$ cat config.mk
export PLATFORM = asap7
export DESIGN_NAME = bomb_ctrl_flat
export DESIGN_NICKNAME = d
export VERILOG_FILES = /design/src/rtl/bomb_ctrl_if.sv /design/src/rtl/bomb_ctrl.sv /design/src/flat_wrapper.sv
export SDC_FILE = /design/constraint.sdc
export NUM_CORES = 1
export LEC_CHECK = 0
export ABC_AREA = 0
export BUFFER_PORTS_ARGS = -buffer_cell BUFx2_ASAP7_75t_R
export CORE_ASPECT_RATIO = 0.7
export CORE_MARGIN = 2.5
export CORE_UTILIZATION = 55
export CORNER = TC
export CTS_CLUSTER_SIZE = 10
export DETAILED_ROUTE_END_ITERATION = 10
export HOLD_SLACK_MARGIN = 3.0
export PLACE_DENSITY_LB_ADDON = 0.15
export SKIP_CTS_REPAIR_TIMING = 1
export SYNTH_ARGS = -nofsm -noshare
export SYNTH_HDL_FRONTEND = slang
export SYNTH_SLANG_ARGS = --single-unit
$ cat constraint.sdc
# times in ps, capacitances in fF
create_clock -name clk -period 660 [get_ports clk]
set_clock_uncertainty 20 [all_clocks]
set_input_delay 33 -clock clk [delete_from_list [all_inputs] [get_ports clk]]
set_output_delay 33 -clock clk [all_outputs]
set_load 2 [all_outputs]
$ cat src/rtl/bomb_ctrl_if.sv
// Bus between the bomb controller and whatever drives its inputs and reads its outputs.
// Inputs are one-cycle pulses, except key (data) and mute_btn (level).
interface bomb_ctrl_if;
  logic       tick;
  logic       arm;
  logic       key_valid;
  logic [3:0] key;
  logic       mute_btn;
  logic       bomb;
  logic       defused;
  logic       u10;
  logic       mute;
  logic [6:0] sec;
  logic [1:0] strikes;

  modport master (
    output tick, arm, key_valid, key, mute_btn,
    input  bomb, defused, u10, mute, sec, strikes
  );

  modport slave (
    input  tick, arm, key_valid, key, mute_btn,
    output bomb, defused, u10, mute, sec, strikes
  );
endinterface

$ cat src/rtl/bomb_ctrl.sv
// Countdown bomb game controller: arm, count down, enter a 4-digit code or explode.
// Optional macro BOMB_CTRL_PENALTY_EN: each wrong code also removes 10 seconds.
module bomb_ctrl #(
  parameter int          START_SEC   = 60,
  parameter logic [15:0] CODE        = 16'h1234,
  parameter int          MAX_STRIKES = 3
) (
  input  logic        clk,
  input  logic        rst,
  bomb_ctrl_if.slave  bus
);

  typedef enum logic [1:0] {
    S_IDLE    = 2'd0,
    S_ARMED   = 2'd1,
    S_BOOM    = 2'd2,
    S_DEFUSED = 2'd3
  } state_t;

  localparam logic [6:0] START_V = 7'(START_SEC);
  localparam logic [1:0] MAX_V   = 2'(MAX_STRIKES);

  state_t     state_r, state_nx_s;
  logic [6:0] sec_r, sec_nx_s;
  logic [1:0] strikes_r, strikes_nx_s;
  logic [1:0] idx_r, idx_nx_s;
  logic       mis_r, mis_nx_s;
  logic       dig_mis_s, wrong_s, right_s, boom_s;
  logic       btn_d_r, mute_r;
  logic       bomb_r, defused_r, u10_r;

  function automatic logic [3:0] code_digit(input logic [1:0] i);
    case (i)
      2'd0:    return CODE[15:12];
      2'd1:    return CODE[11:8];
      2'd2:    return CODE[7:4];
      2'd3:    return CODE[3:0];
      default: return 4'd0;
    endcase
  endfunction

  // Next-state computation; a correct final digit takes priority over a same-cycle tick.
  always_comb begin
    state_nx_s   = state_r;
    sec_nx_s     = sec_r;
    strikes_nx_s = strikes_r;
    idx_nx_s     = idx_r;
    mis_nx_s     = mis_r;
    dig_mis_s    = 1'b0;
    wrong_s      = 1'b0;
    right_s      = 1'b0;
    boom_s       = 1'b0;
    case (state_r)
      S_IDLE: begin
        if (bus.arm) begin
          state_nx_s   = S_ARMED;
          sec_nx_s     = START_V;
          strikes_nx_s = 2'd0;
          idx_nx_s     = 2'd0;
          mis_nx_s     = 1'b0;
        end else begin
          state_nx_s = S_IDLE;
        end
      end
      S_ARMED: begin
        if (bus.key_valid) begin
          dig_mis_s = (bus.key != code_digit(idx_r));
          if (idx_r == 2'd3) begin
            if (mis_r || dig_mis_s) begin
              wrong_s = 1'b1;
            end else begin
              right_s = 1'b1;
            end
          end else begin
            idx_nx_s = idx_r + 2'd1;
            mis_nx_s = mis_r | dig_mis_s;
          end
        end else begin
          idx_nx_s = idx_r;
        end
        if (right_s) begin
          state_nx_s = S_DEFUSED;
        end else begin
          if (bus.tick) begin
            if (sec_r > 7'd1) begin
              sec_nx_s = sec_r - 7'd1;
            end else begin
              sec_nx_s = 7'd0;
              boom_s   = 1'b1;
            end
          end else begin
            sec_nx_s = sec_r;
          end
          if (wrong_s) begin
            strikes_nx_s = strikes_r + 2'd1;
            idx_nx_s     = 2'd0;
            mis_nx_s     = 1'b0;
            if (strikes_nx_s == MAX_V) begin
              boom_s = 1'b1;
            end else begin
              strikes_nx_s = strikes_r + 2'd1;
            end
`ifdef BOMB_CTRL_PENALTY_EN
            // Penalty saturates at zero, and zero means the bomb goes off.
            if (sec_nx_s > 7'd10) begin
              sec_nx_s = sec_nx_s - 7'd10;
            end else begin
              sec_nx_s = 7'd0;
              boom_s   = 1'b1;
            end
`endif
          end else begin
            strikes_nx_s = strikes_r;
          end
          if (boom_s) begin
            state_nx_s = S_BOOM;
          end else begin
            state_nx_s = S_ARMED;
          end
        end
      end
      S_BOOM, S_DEFUSED: begin
        if (bus.arm) begin
          state_nx_s = S_IDLE;
          sec_nx_s   = 7'd0;
        end else begin
          state_nx_s = state_r;
        end
      end
      default: begin
        state_nx_s = S_IDLE;
        sec_nx_s   = 7'd0;
      end
    endcase
  end

  // Game state registers with status flags decoded from the next state so they stay registered.
  always_ff @(posedge clk or negedge rst) begin
    if (!rst) begin
      state_r   <= S_IDLE;
      sec_r     <= 7'd0;
      strikes_r <= 2'd0;
      idx_r     <= 2'd0;
      mis_r     <= 1'b0;
      bomb_r    <= 1'b0;
      defused_r <= 1'b0;
      u10_r     <= 1'b0;
    end else begin
      state_r   <= state_nx_s;
      sec_r     <= sec_nx_s;
      strikes_r <= strikes_nx_s;
      idx_r     <= idx_nx_s;
      mis_r     <= mis_nx_s;
      bomb_r    <= (state_nx_s == S_BOOM);
      defused_r <= (state_nx_s == S_DEFUSED);
      u10_r     <= (state_nx_s == S_ARMED) && (sec_nx_s < 7'd10);
    end
  end

  // Mute toggles once per rising edge of the button, whatever the game state.
  always_ff @(posedge clk or negedge rst) begin
    if (!rst) begin
      btn_d_r <= 1'b0;
      mute_r  <= 1'b0;
    end else begin
      btn_d_r <= bus.mute_btn;
      if (bus.mute_btn && !btn_d_r) begin
        mute_r <= !mute_r;
      end else begin
        mute_r <= mute_r;
      end
    end
  end

  assign bus.bomb    = bomb_r;
  assign bus.defused = defused_r;
  assign bus.u10     = u10_r;
  assign bus.mute    = mute_r;
  assign bus.sec     = sec_r;
  assign bus.strikes = strikes_r;

endmodule

$ cat src/flat_wrapper.sv
// flat-port wrapper written by rule: the top's interface ports become plain ports
module bomb_ctrl_flat 
#(
  parameter int          START_SEC   = 60,
  parameter logic [15:0] CODE        = 16'h1234,
  parameter int          MAX_STRIKES = 3
)
  (clk, rst, bus_tick, bus_arm, bus_key_valid, bus_key, bus_mute_btn, bus_bomb, bus_defused, bus_u10, bus_mute, bus_sec, bus_strikes);
  bomb_ctrl_if bus_i ();
  input  logic clk;
  input  logic rst;
  input wire logic [$bits(bus_i.tick)-1:0] bus_tick;
  input wire logic [$bits(bus_i.arm)-1:0] bus_arm;
  input wire logic [$bits(bus_i.key_valid)-1:0] bus_key_valid;
  input wire logic [$bits(bus_i.key)-1:0] bus_key;
  input wire logic [$bits(bus_i.mute_btn)-1:0] bus_mute_btn;
  output wire logic [$bits(bus_i.bomb)-1:0] bus_bomb;
  output wire logic [$bits(bus_i.defused)-1:0] bus_defused;
  output wire logic [$bits(bus_i.u10)-1:0] bus_u10;
  output wire logic [$bits(bus_i.mute)-1:0] bus_mute;
  output wire logic [$bits(bus_i.sec)-1:0] bus_sec;
  output wire logic [$bits(bus_i.strikes)-1:0] bus_strikes;
  assign bus_i.tick = bus_tick;
  assign bus_i.arm = bus_arm;
  assign bus_i.key_valid = bus_key_valid;
  assign bus_i.key = bus_key;
  assign bus_i.mute_btn = bus_mute_btn;
  assign bus_bomb = bus_i.bomb;
  assign bus_defused = bus_i.defused;
  assign bus_u10 = bus_i.u10;
  assign bus_mute = bus_i.mute;
  assign bus_sec = bus_i.sec;
  assign bus_strikes = bus_i.strikes;
  bomb_ctrl #(.START_SEC(START_SEC), .CODE(CODE), .MAX_STRIKES(MAX_STRIKES)) u_core (.clk(clk), .rst(rst), .bus(bus_i));
endmodule
==> results.cfg, run 1 <==
[outcome]
status = finished clean

[yosys]
ys_types = 32
yosysMostFrequentCell = INVx1
synth.avg_cell_area_um2 = 0.1334
seq_area_frac_synth_pct = 40.29
synth-seq-cells = 19
synth_top_area_share_pct = 40.29
yosysTopAreaCell = DFFASRHQNx1
async_flop_share_pct = 100.0
netlist_top_cells_count = 24 x INVx1, 19 x DFFASRHQNx1, 12 x AO21x1
synthFlopType = DFFASRHQNx1
syn_area_um2 = 17.88
synth_cells = 134
synth_area_leaders = DFFASRHQNx1 40%, AO21x1 5.9%, INVx1 5.9%, OA21x2 5.1%, AND2x2 4.4%
ys.warnings.count = 1

[layout]
n_fill_cell = 165
regArea_um2 = 7.203
diodes = 0
fin_cells = 213
multi_input_area_um2 = 9.142
area_delta_synth_final_pct = 20.64
fin_nets = 192
drive_above_1_share_pct = 32.60

[routing]
wl_per_cell_um = 1.775
wirelength_um = 378
drtPass1Iterations = 3
vias = 1387
via_per_inst = 6.512
drt-initial-drc-count = 32
drt.antenna.violating_nets = 0
post-route-drc-count = 0

[pwr]
swShare_pct = 44.92
leakagePower_uw = 0.01419
irDropWorstVdd_mv = 1.941
seqPwrFrac_pct = 32.3
p_switching_uw = 96.89
clockPowerShare_pct = 7.5
powerDensity_nw_per_um2 = 10000
combPwrFrac_pct = 60.2
p_int_uw = 118.8

[floorplan]
io_pins = 23
coreArea_um2 = 29.16
num_rows = 16
die_y_um = 9.769
die_w_um = 11.81
dieArea_um2 = 115.4
start_util_pct = 61.30

[timing]
min_period_ps = 355.1
min_period_over_period_pct = 53.81
fin_tns_setup_ps = 0
slew_headroom_pct = 74.04
tightest_slew_ps = 83.06
setup_violations = 0
final_hold_viol_count = 0
fmax_mhz = 2816
final_max_slew_viol_count = 0
rsz0062_at_grt = no

[clock_network]
clk_pin_slew_ps = 31
cts_max_level = 1
cts_tree = built
clock_sinks = 19
numCtsBuffers = 3
cts-root-buf = BUFx2
insertion_delay_ps = 46
clk_path_buf_depth = 2

[setup_path]
start_kind = register
path_class = register to register
cp.required_ps = 670
worst_path_most_repeated_cell = AO21x1
critical-path-slowest-cell = DFFASRHQNx1
path_max_fanout = 10
slowest_delay_ps = 92
worstPathCellList = NOR2x1 > NAND2x2 > OA31x2 > AO21x1 > AO21x1 > AO32x1 > AND4x2
worstSetupEndpointType = register
critPathArrivalTime_ps = 365

[global_routing]
grt_remaining_overflow = 0
grt_pass1_wl_um = 599
grt_max_degree = 20
grt_pass1_vias = 1229
grt_usage_pct = 3.990

[place]
dp.cells = 202
dp_hpwl_um = 309.7
gp_congestion = 0.5017
portBuffers = 22

[run]
max-cap-violations = 0

[min_path]
hold_path_class = primary input to register
## worst paths after layout
kind                                                        start                                end  slack, ps  cells past startpoint
worst max-delay path                  u_core.idx_r[0]$_DFFE_PN0P_           u_core.bus.u10$_DFF_PN0_        305                      7
worst min-delay path                                   bus_key[3]        u_core.state_r[0]$_DFF_PN0_         12                      4
worst max register to register        u_core.idx_r[0]$_DFFE_PN0P_           u_core.bus.u10$_DFF_PN0_        305                      7
worst min register to register  u_core.bus.strikes[1]$_DFFE_PN0P_  u_core.bus.strikes[1]$_DFFE_PN0P_         50                      1
max in group asynchronous                                     rst        u_core.idx_r[1]$_DFFE_PN0P_        576                      4
min in group asynchronous                                     rst           u_core.btn_d_r$_DFF_PN0_         18                      4
## logic make-up (layout without fill, tap and decap cells)
family                 Yosys count  count (layout)  share of synthesized area [%]
flip-flops                      19              19                          40.29
AO/OA/AOI/OAI                   36              36                          22.68
buffers and inverters           28              57                          8.320
other                            1              19                         0.2447
AND/OR/NAND/NOR                 46              46                          24.71
XOR/XNOR                         4               4                          3.752
## final cells by class
| class | count | area share (%) |
|---|---|---|
| timing repair buffer | 29 | 9.804 |
| multi-input combinational | 86 | 42.39 |
| tap | 32 | 4.327 |
| clock buffer | 4 | 1.352 |
| sequential | 19 | 33.40 |
| inverter | 24 | 4.868 |
| tie | 19 | 3.854 |
## worst max-delay path: cells and delay by family (launching register included)
kind            cells  cell delay [ps]
compound gates      4              124
simple gates        3              101
flops               1               92
## layer usage
| metal | global-route usage [%] | share of wire [%] | wire, µm |
|---|---|---|---|
| M2 | 9.096 | 36 | 135 |
| M3 | 6.814 | 43 | 161 |
| M7 | 0 | 0 | 0 |
| M5 | 1.290 | 5.0 | 19 |
| M6 | 0 | 0 | 0 |
| M4 | 2.517 | 16 | 61 |
## flip-flops by register name (all words and copies together) (netlist names)
name and flops:
u_core.state_r 2, u_core.bus.defused 1, u_core.bus.sec 7, u_core.mis_r 1, u_core.idx_r 2, u_core.bus.bomb 1
u_core.bus.strikes 2, u_core.bus.u10 1, u_core.bus.mute 1, u_core.btn_d_r 1
## power by group through the flow
stage	registers [µW]	logic (µW)	clock network, µW
floorplan	64.1	115	0
global placement	70.0	127	0
detailed placement	70.5	128	0
CTS	69.4	129	16.7
global route	70.7	136	17.5
finish	69.7	130	16.2
## placed cells by master, fill, tap and decap left out
master       synthesis  layout
AO32x1               2       2
AND3x2               1       1
OAI21x1              3       3
AOI211x1             1       1
NOR3x1               2       2
AND2x2               9       9
NAND3x1              1       1
AOI221x1             1       1
TIEHIx1              1      19
BUFx2                2      33
AO21x1              12      12
OR2x2                1       1
OA31x2               1       1
NAND2x2              1       1
NOR2x1               5       5
INVx1               24      24
XNOR2x2              2       2
OR4x1                1       1
OR3x1                7       7
AOI22x1              1       1
AO221x1              1       1
XNOR2x1              2       2
AND5x1               1       1
DFFASRHQNx1         19      19
AND4x1               2       2
OA21x2               9       9
AND3x1               7       7
OA22x2               1       1
AND4x2               1       1
AOI21x1              4       4
NAND2x1              7       7
## per-stage QoR
| step | instance area (µm²) | worst slack (ps) | hold slack (ps) | util, % | total power [µW] |
|---|---|---|---|---|---|
| floorplan | 18.66 | 332.8 | -8.163 | - | 178.7 |
| global placement | 20.76 | 321.2 | 19.66 | 71.20 | 197.0 |
| detailed placement | 20.76 | 312.7 | 19.82 | 71.20 | 199.0 |
| CTS | 21.05 | 309.0 | -37.89 | 72.20 | 215.3 |
| global route | 21.56 | 298.8 | 10.56 | 73.95 | 224.3 |
| finish | 21.56 | 304.9 | 11.87 | 73.95 | 215.7 |
(Power assumes the default switching activity.)
==> run 2: changes to the inputs <==
clock period = 350 ps   (was 660 ps; I/O delays follow)
==> results.cfg, run 2 (synthesized netlist as in run 1, its figures left out) <==
[global_routing]
grt_remaining_overflow = 0
grt_max_degree = 20
grt_usage_pct = 4.092
grt_pass1_wl_um = 617
grt_pass1_vias = 1278

[floorplan]
die_w_um = 11.81
start_util_pct = 61.30
coreArea_um2 = 29.16
dieArea_um2 = 115.4
num_rows = 16
die_y_um = 9.769
io_pins = 23

[place]
dp_hpwl_um = 315.8
dp.cells = 206
gp_congestion = 0.4787
portBuffers = 22

[timing]
tightest_slew_ps = 85.84
slew_headroom_pct = 73.17
whs_ps = 4.356
rsz0062_at_grt = no
fin_tns_setup_ps = 0
setup_violations = 0
min_period_ps = 343.6
min_period_over_period_pct = 98.17
final_hold_viol_count = 0
final_max_slew_viol_count = 0
fmax_mhz = 2910

[setup_path]
start_kind = register
worstSetupEndpointType = register
path_class = register to register
critPathArrivalTime_ps = 355
cp.required_ps = 361
path_max_fanout = 9

[layout]
fin_nets = 204
area_delta_synth_final_pct = 26.75
drive_above_1_share_pct = 36.79
largest_reg_flops = 7
regArea_um2 = 7.203
fin_cells = 225
utilization_pct = 77.70
most-common-layout-cells = 38 x BUFx2, 24 x INVx1, 19 x DFFASRHQNx1, 19 x TIEHIx1, 12 x AO21x1
n_fill_cell = 131
diodes = 0
layout_commonest_cell = BUFx2
multi_input_area_um2 = 9.142

[routing]
post-route-drc-count = 0
via_per_inst = 6.529
wl_per_cell_um = 1.809
vias = 1469
drtPass1Iterations = 3
wirelength_um = 407
drt.antenna.violating_nets = 0
drt-initial-drc-count = 11

[clock_network]
clk_pin_slew_ps = 34
insertion_delay_ps = 47
cts_tree = built
clk_path_buf_depth = 2
numCtsBuffers = 3
cts_max_level = 1
cts-root-buf = BUFx2
clock_sinks = 19

[pwr]
powerDensity_nw_per_um2 = 19140
irDropWorstVdd_mv = 4.528
design_power_total_uw = 433.6
leakagePower_uw = 0.01566

[outcome]
status = finished clean

[run]
max-cap-violations = 0

[min_path]
hold_path_class = primary input to asynchronous set/reset pin
[run 2: changes by cell type in the layout (fill, tap and decap cells not counted), sizes merged]
| cell | change |
|---|---|
| BUF | +12 |
[run 2: per-layer routing]
| metal | GRT usage, % | wire (µm) | up-vias |
|---|---|---|---|
| M1 | - | - | 544 |
| M7 | 0 | 0 | - |
| M2 | 9.219 | 143 | 772 |
| M5 | 1.220 | 17 | 0 |
| M6 | 0 | 0 | 0 |
| M3 | 7.178 | 186 | 130 |
| M4 | 2.552 | 60 | 23 |
[run 2: cell type report]
class	instances	share of cell area (%)
clock buffer	4	1.866
inverter	24	4.633
multi-input combinational	86	40.35
sequential	19	31.79
tap	32	4.118
tie	19	3.668
timing repair buffer	41	13.58
[run 2: power breakdown]
group	switching (µW)	leakage, µW	internal [µW]
clock	20.5	0.000512	20.8
sequential	27.5	0.00316	97.4
combinational	141	0.0120	127
[run 2: per-stage QoR]
step	setup slack (ps)	instance area, µm²
after detailed placement	10.54	21.11
final	6.399	22.66
after floorplan	22.78	18.66
after global placement	16.04	21.11
after CTS	2.533	21.53
after global routing	1.776	22.66
[run 2: worst paths after layout]
kind / cells after the start / startpoint / slack [ps] / endpoint
min in group clk: 4 / bus_tick / 10 / u_core.bus.sec[3]$_DFF_PN0_
max in group asynchronous: 4 / rst / 281 / u_core.mis_r$_DFFE_PN0P_
setup / recovery: 7 / u_core.idx_r[1]$_DFFE_PN0P_ / 6 / u_core.bus.u10$_DFF_PN0_
hold / removal: 4 / rst / 4 / u_core.state_r[0]$_DFF_PN0_
setup reg to reg: 7 / u_core.idx_r[1]$_DFFE_PN0P_ / 6 / u_core.bus.u10$_DFF_PN0_
hold reg to reg: 1 / u_core.bus.strikes[1]$_DFFE_PN0P_ / 49 / u_core.bus.strikes[1]$_DFFE_PN0P_
[run 2: critical path: stages, from the launching register on]
cell and delay, ps:
DFFASRHQNx1 77, XNOR2x2 42, OA22x2 30, OA31x2 38, AND5x1 35, AOI211x1 21
AO32x1 28, AND4x2 35
==> run 3: changes to the inputs <==
REMOVE_ABC_BUFFERS = 1   (was unset)
==> results.cfg, run 3 (synthesized netlist as in run 1, its figures left out) <==
[routing]
m4_wirelength_um = 49
wl_per_cell_um = 1.676
vias = 1424
routed-wl-m3_um = 174
drtPass1Iterations = 2
wirelength_um = 377
via_per_inst = 6.329
drt.antenna.violating_nets = 0
wl_m2_um = 133
post-route-drc-count = 0
drt-initial-drc-count = 11

[setup_path]
r2r-start = u_core.idx_r[0]$_DFFE_PN0P_
cp.required_ps = 361
reg2reg_depth = 8
path_class = register to register
critPathArrivalTime_ps = 355
path_buf_inv = 2
path_max_fanout = 5
reg2reg_slack_ps = 5
rr_endpoint = u_core.mis_r$_DFFE_PN0P_
start_kind = register
worstSetupEndpointType = register
crit_family = simple AND/OR/NAND/NOR gates
crit_start = u_core.idx_r[0]$_DFFE_PN0P_
slowest_delay_ps = 83
worstPathCellList = BUFx3 > XNOR2x1 > XNOR2x1 > OR4x1 > AND2x2 > OA21x2 > OR3x1 > INVx1
worst_path_most_repeated_cell = XNOR2x1
critical-path-slowest-cell = DFFASRHQNx1

[place]
portBuffers = 22
dp_hpwl_um = 298.7
gp_congestion = 0.4962

[global_routing]
grt_pass1_wl_um = 564
grt_usage_pct = 3.751
grt_remaining_overflow = 0
grt_pass1_vias = 1225
grt_max_degree = 20

[clock_network]
cts_max_level = 1
clock_sinks = 19
insertion_delay_ps = 47
clk_path_buf_depth = 2
clk_pin_slew_ps = 34
numCtsBuffers = 3
cts-root-buf = BUFx2
cts_tree = built

[timing]
final_hold_viol_count = 0
slew_headroom_pct = 73.94
rsz0062_at_grt = no
final_max_slew_viol_count = 0
setup_violations = 0
min_period_ps = 344.5
fmax_mhz = 2902
min_period_over_period_pct = 98.44
fin_tns_setup_ps = 0
tightest_slew_ps = 83.39

[pwr]
design_power_total_uw = 428.1
leakagePower_uw = 0.01563
powerDensity_nw_per_um2 = 18910
irDropWorstVdd_mv = 4.223

[layout]
area_delta_synth_final_pct = 26.67
drive_above_1_share_pct = 36.79
layout_commonest_cell = BUFx2
most-common-layout-cells = 39 x BUFx2, 24 x INVx1, 19 x DFFASRHQNx1, 19 x TIEHIx1, 12 x AO21x1
fin_nets = 204
largest_reg_flops = 7
diodes = 0

[floorplan]
io_pins = 23
die_w_um = 11.81
die_y_um = 9.769
dieArea_um2 = 115.4
start_util_pct = 61.30
coreArea_um2 = 29.16
num_rows = 16

[min_path]
min_to = u_core.state_r[0]$_DFF_PN0_
whs_path_depth = 4
hp-start = bus_tick
hold_path_class = primary input to register

[outcome]
status = finished clean

[run]
max-cap-violations = 0
==> run 3: changes by cell type in the layout (fill, tap and decap cells not counted) <==
cell / delta
BUFx3: -1
BUFx2: +1
==> run 3: tightest hold or removal path: stages <==
cell,delay (ps)
BUFx2,15
AO32x1,22
AND2x2,22
AOI21x1,13
==> run 3: worst max-delay path by stage <==
stage,to,depth (start not counted)
2_1_floorplan,u_core.bus.u10$_DFF_PN0_,7
3_3_place_gp,u_core.bus.u10$_DFF_PN0_,7
3_5_place_dp,u_core.bus.u10$_DFF_PN0_,7
4_1_cts,u_core.bus.u10$_DFF_PN0_,7
5_1_grt,u_core.bus.u10$_DFF_PN0_,7
6_report,u_core.mis_r$_DFFE_PN0P_,8
==> run 3: stage by stage <==
step | hold WS, ps | worst slack (ps) | util [%] | instances | cell area, µm²
2_1_floorplan | -23.66 | 20.34 | - | 148 | 18.23
3_3_place_gp | 3.952 | 14.41 | 72.10 | 205 | 21.02
3_5_place_dp | 4.099 | 7.970 | 72.10 | 205 | 21.02
4_1_cts | -54.36 | 4.144 | 73.55 | 209 | 21.45
5_1_grt | 3.117 | 1.744 | 77.65 | 225 | 22.64
6_report | 3.968 | 5.459 | 77.65 | 225 | 22.64
==> run 3: final cells by class <==
cell class,count,area [µm²]
tie cells,19,0.8311
fillers,154,6.517
repair buffers,41,3.062
well taps,32,0.9331
inverters,24,1.050
flip-flops and latches,19,7.203
clock buffers,4,0.4228
multi-input cells,86,9.142
==> run 3: routing by layer <==
metal	track usage, %	up-vias	part of all wire, %
M7	0	-	0
M6	0	0	0
M5	1.534	0	4.8
M4	2.482	18	13
M3	6.528	83	46
M2	8.027	778	35
M1	-	545	-
==> run 3: power breakdown <==
group	total [µW]	switching, µW	internal [µW]	leakage [µW]
Clock	40.8	20.0	20.8	0.000512
Sequential	125	27.8	97.4	0.00316
Combinational	262	136	126	0.0120
Total	428	184	244	0.0156
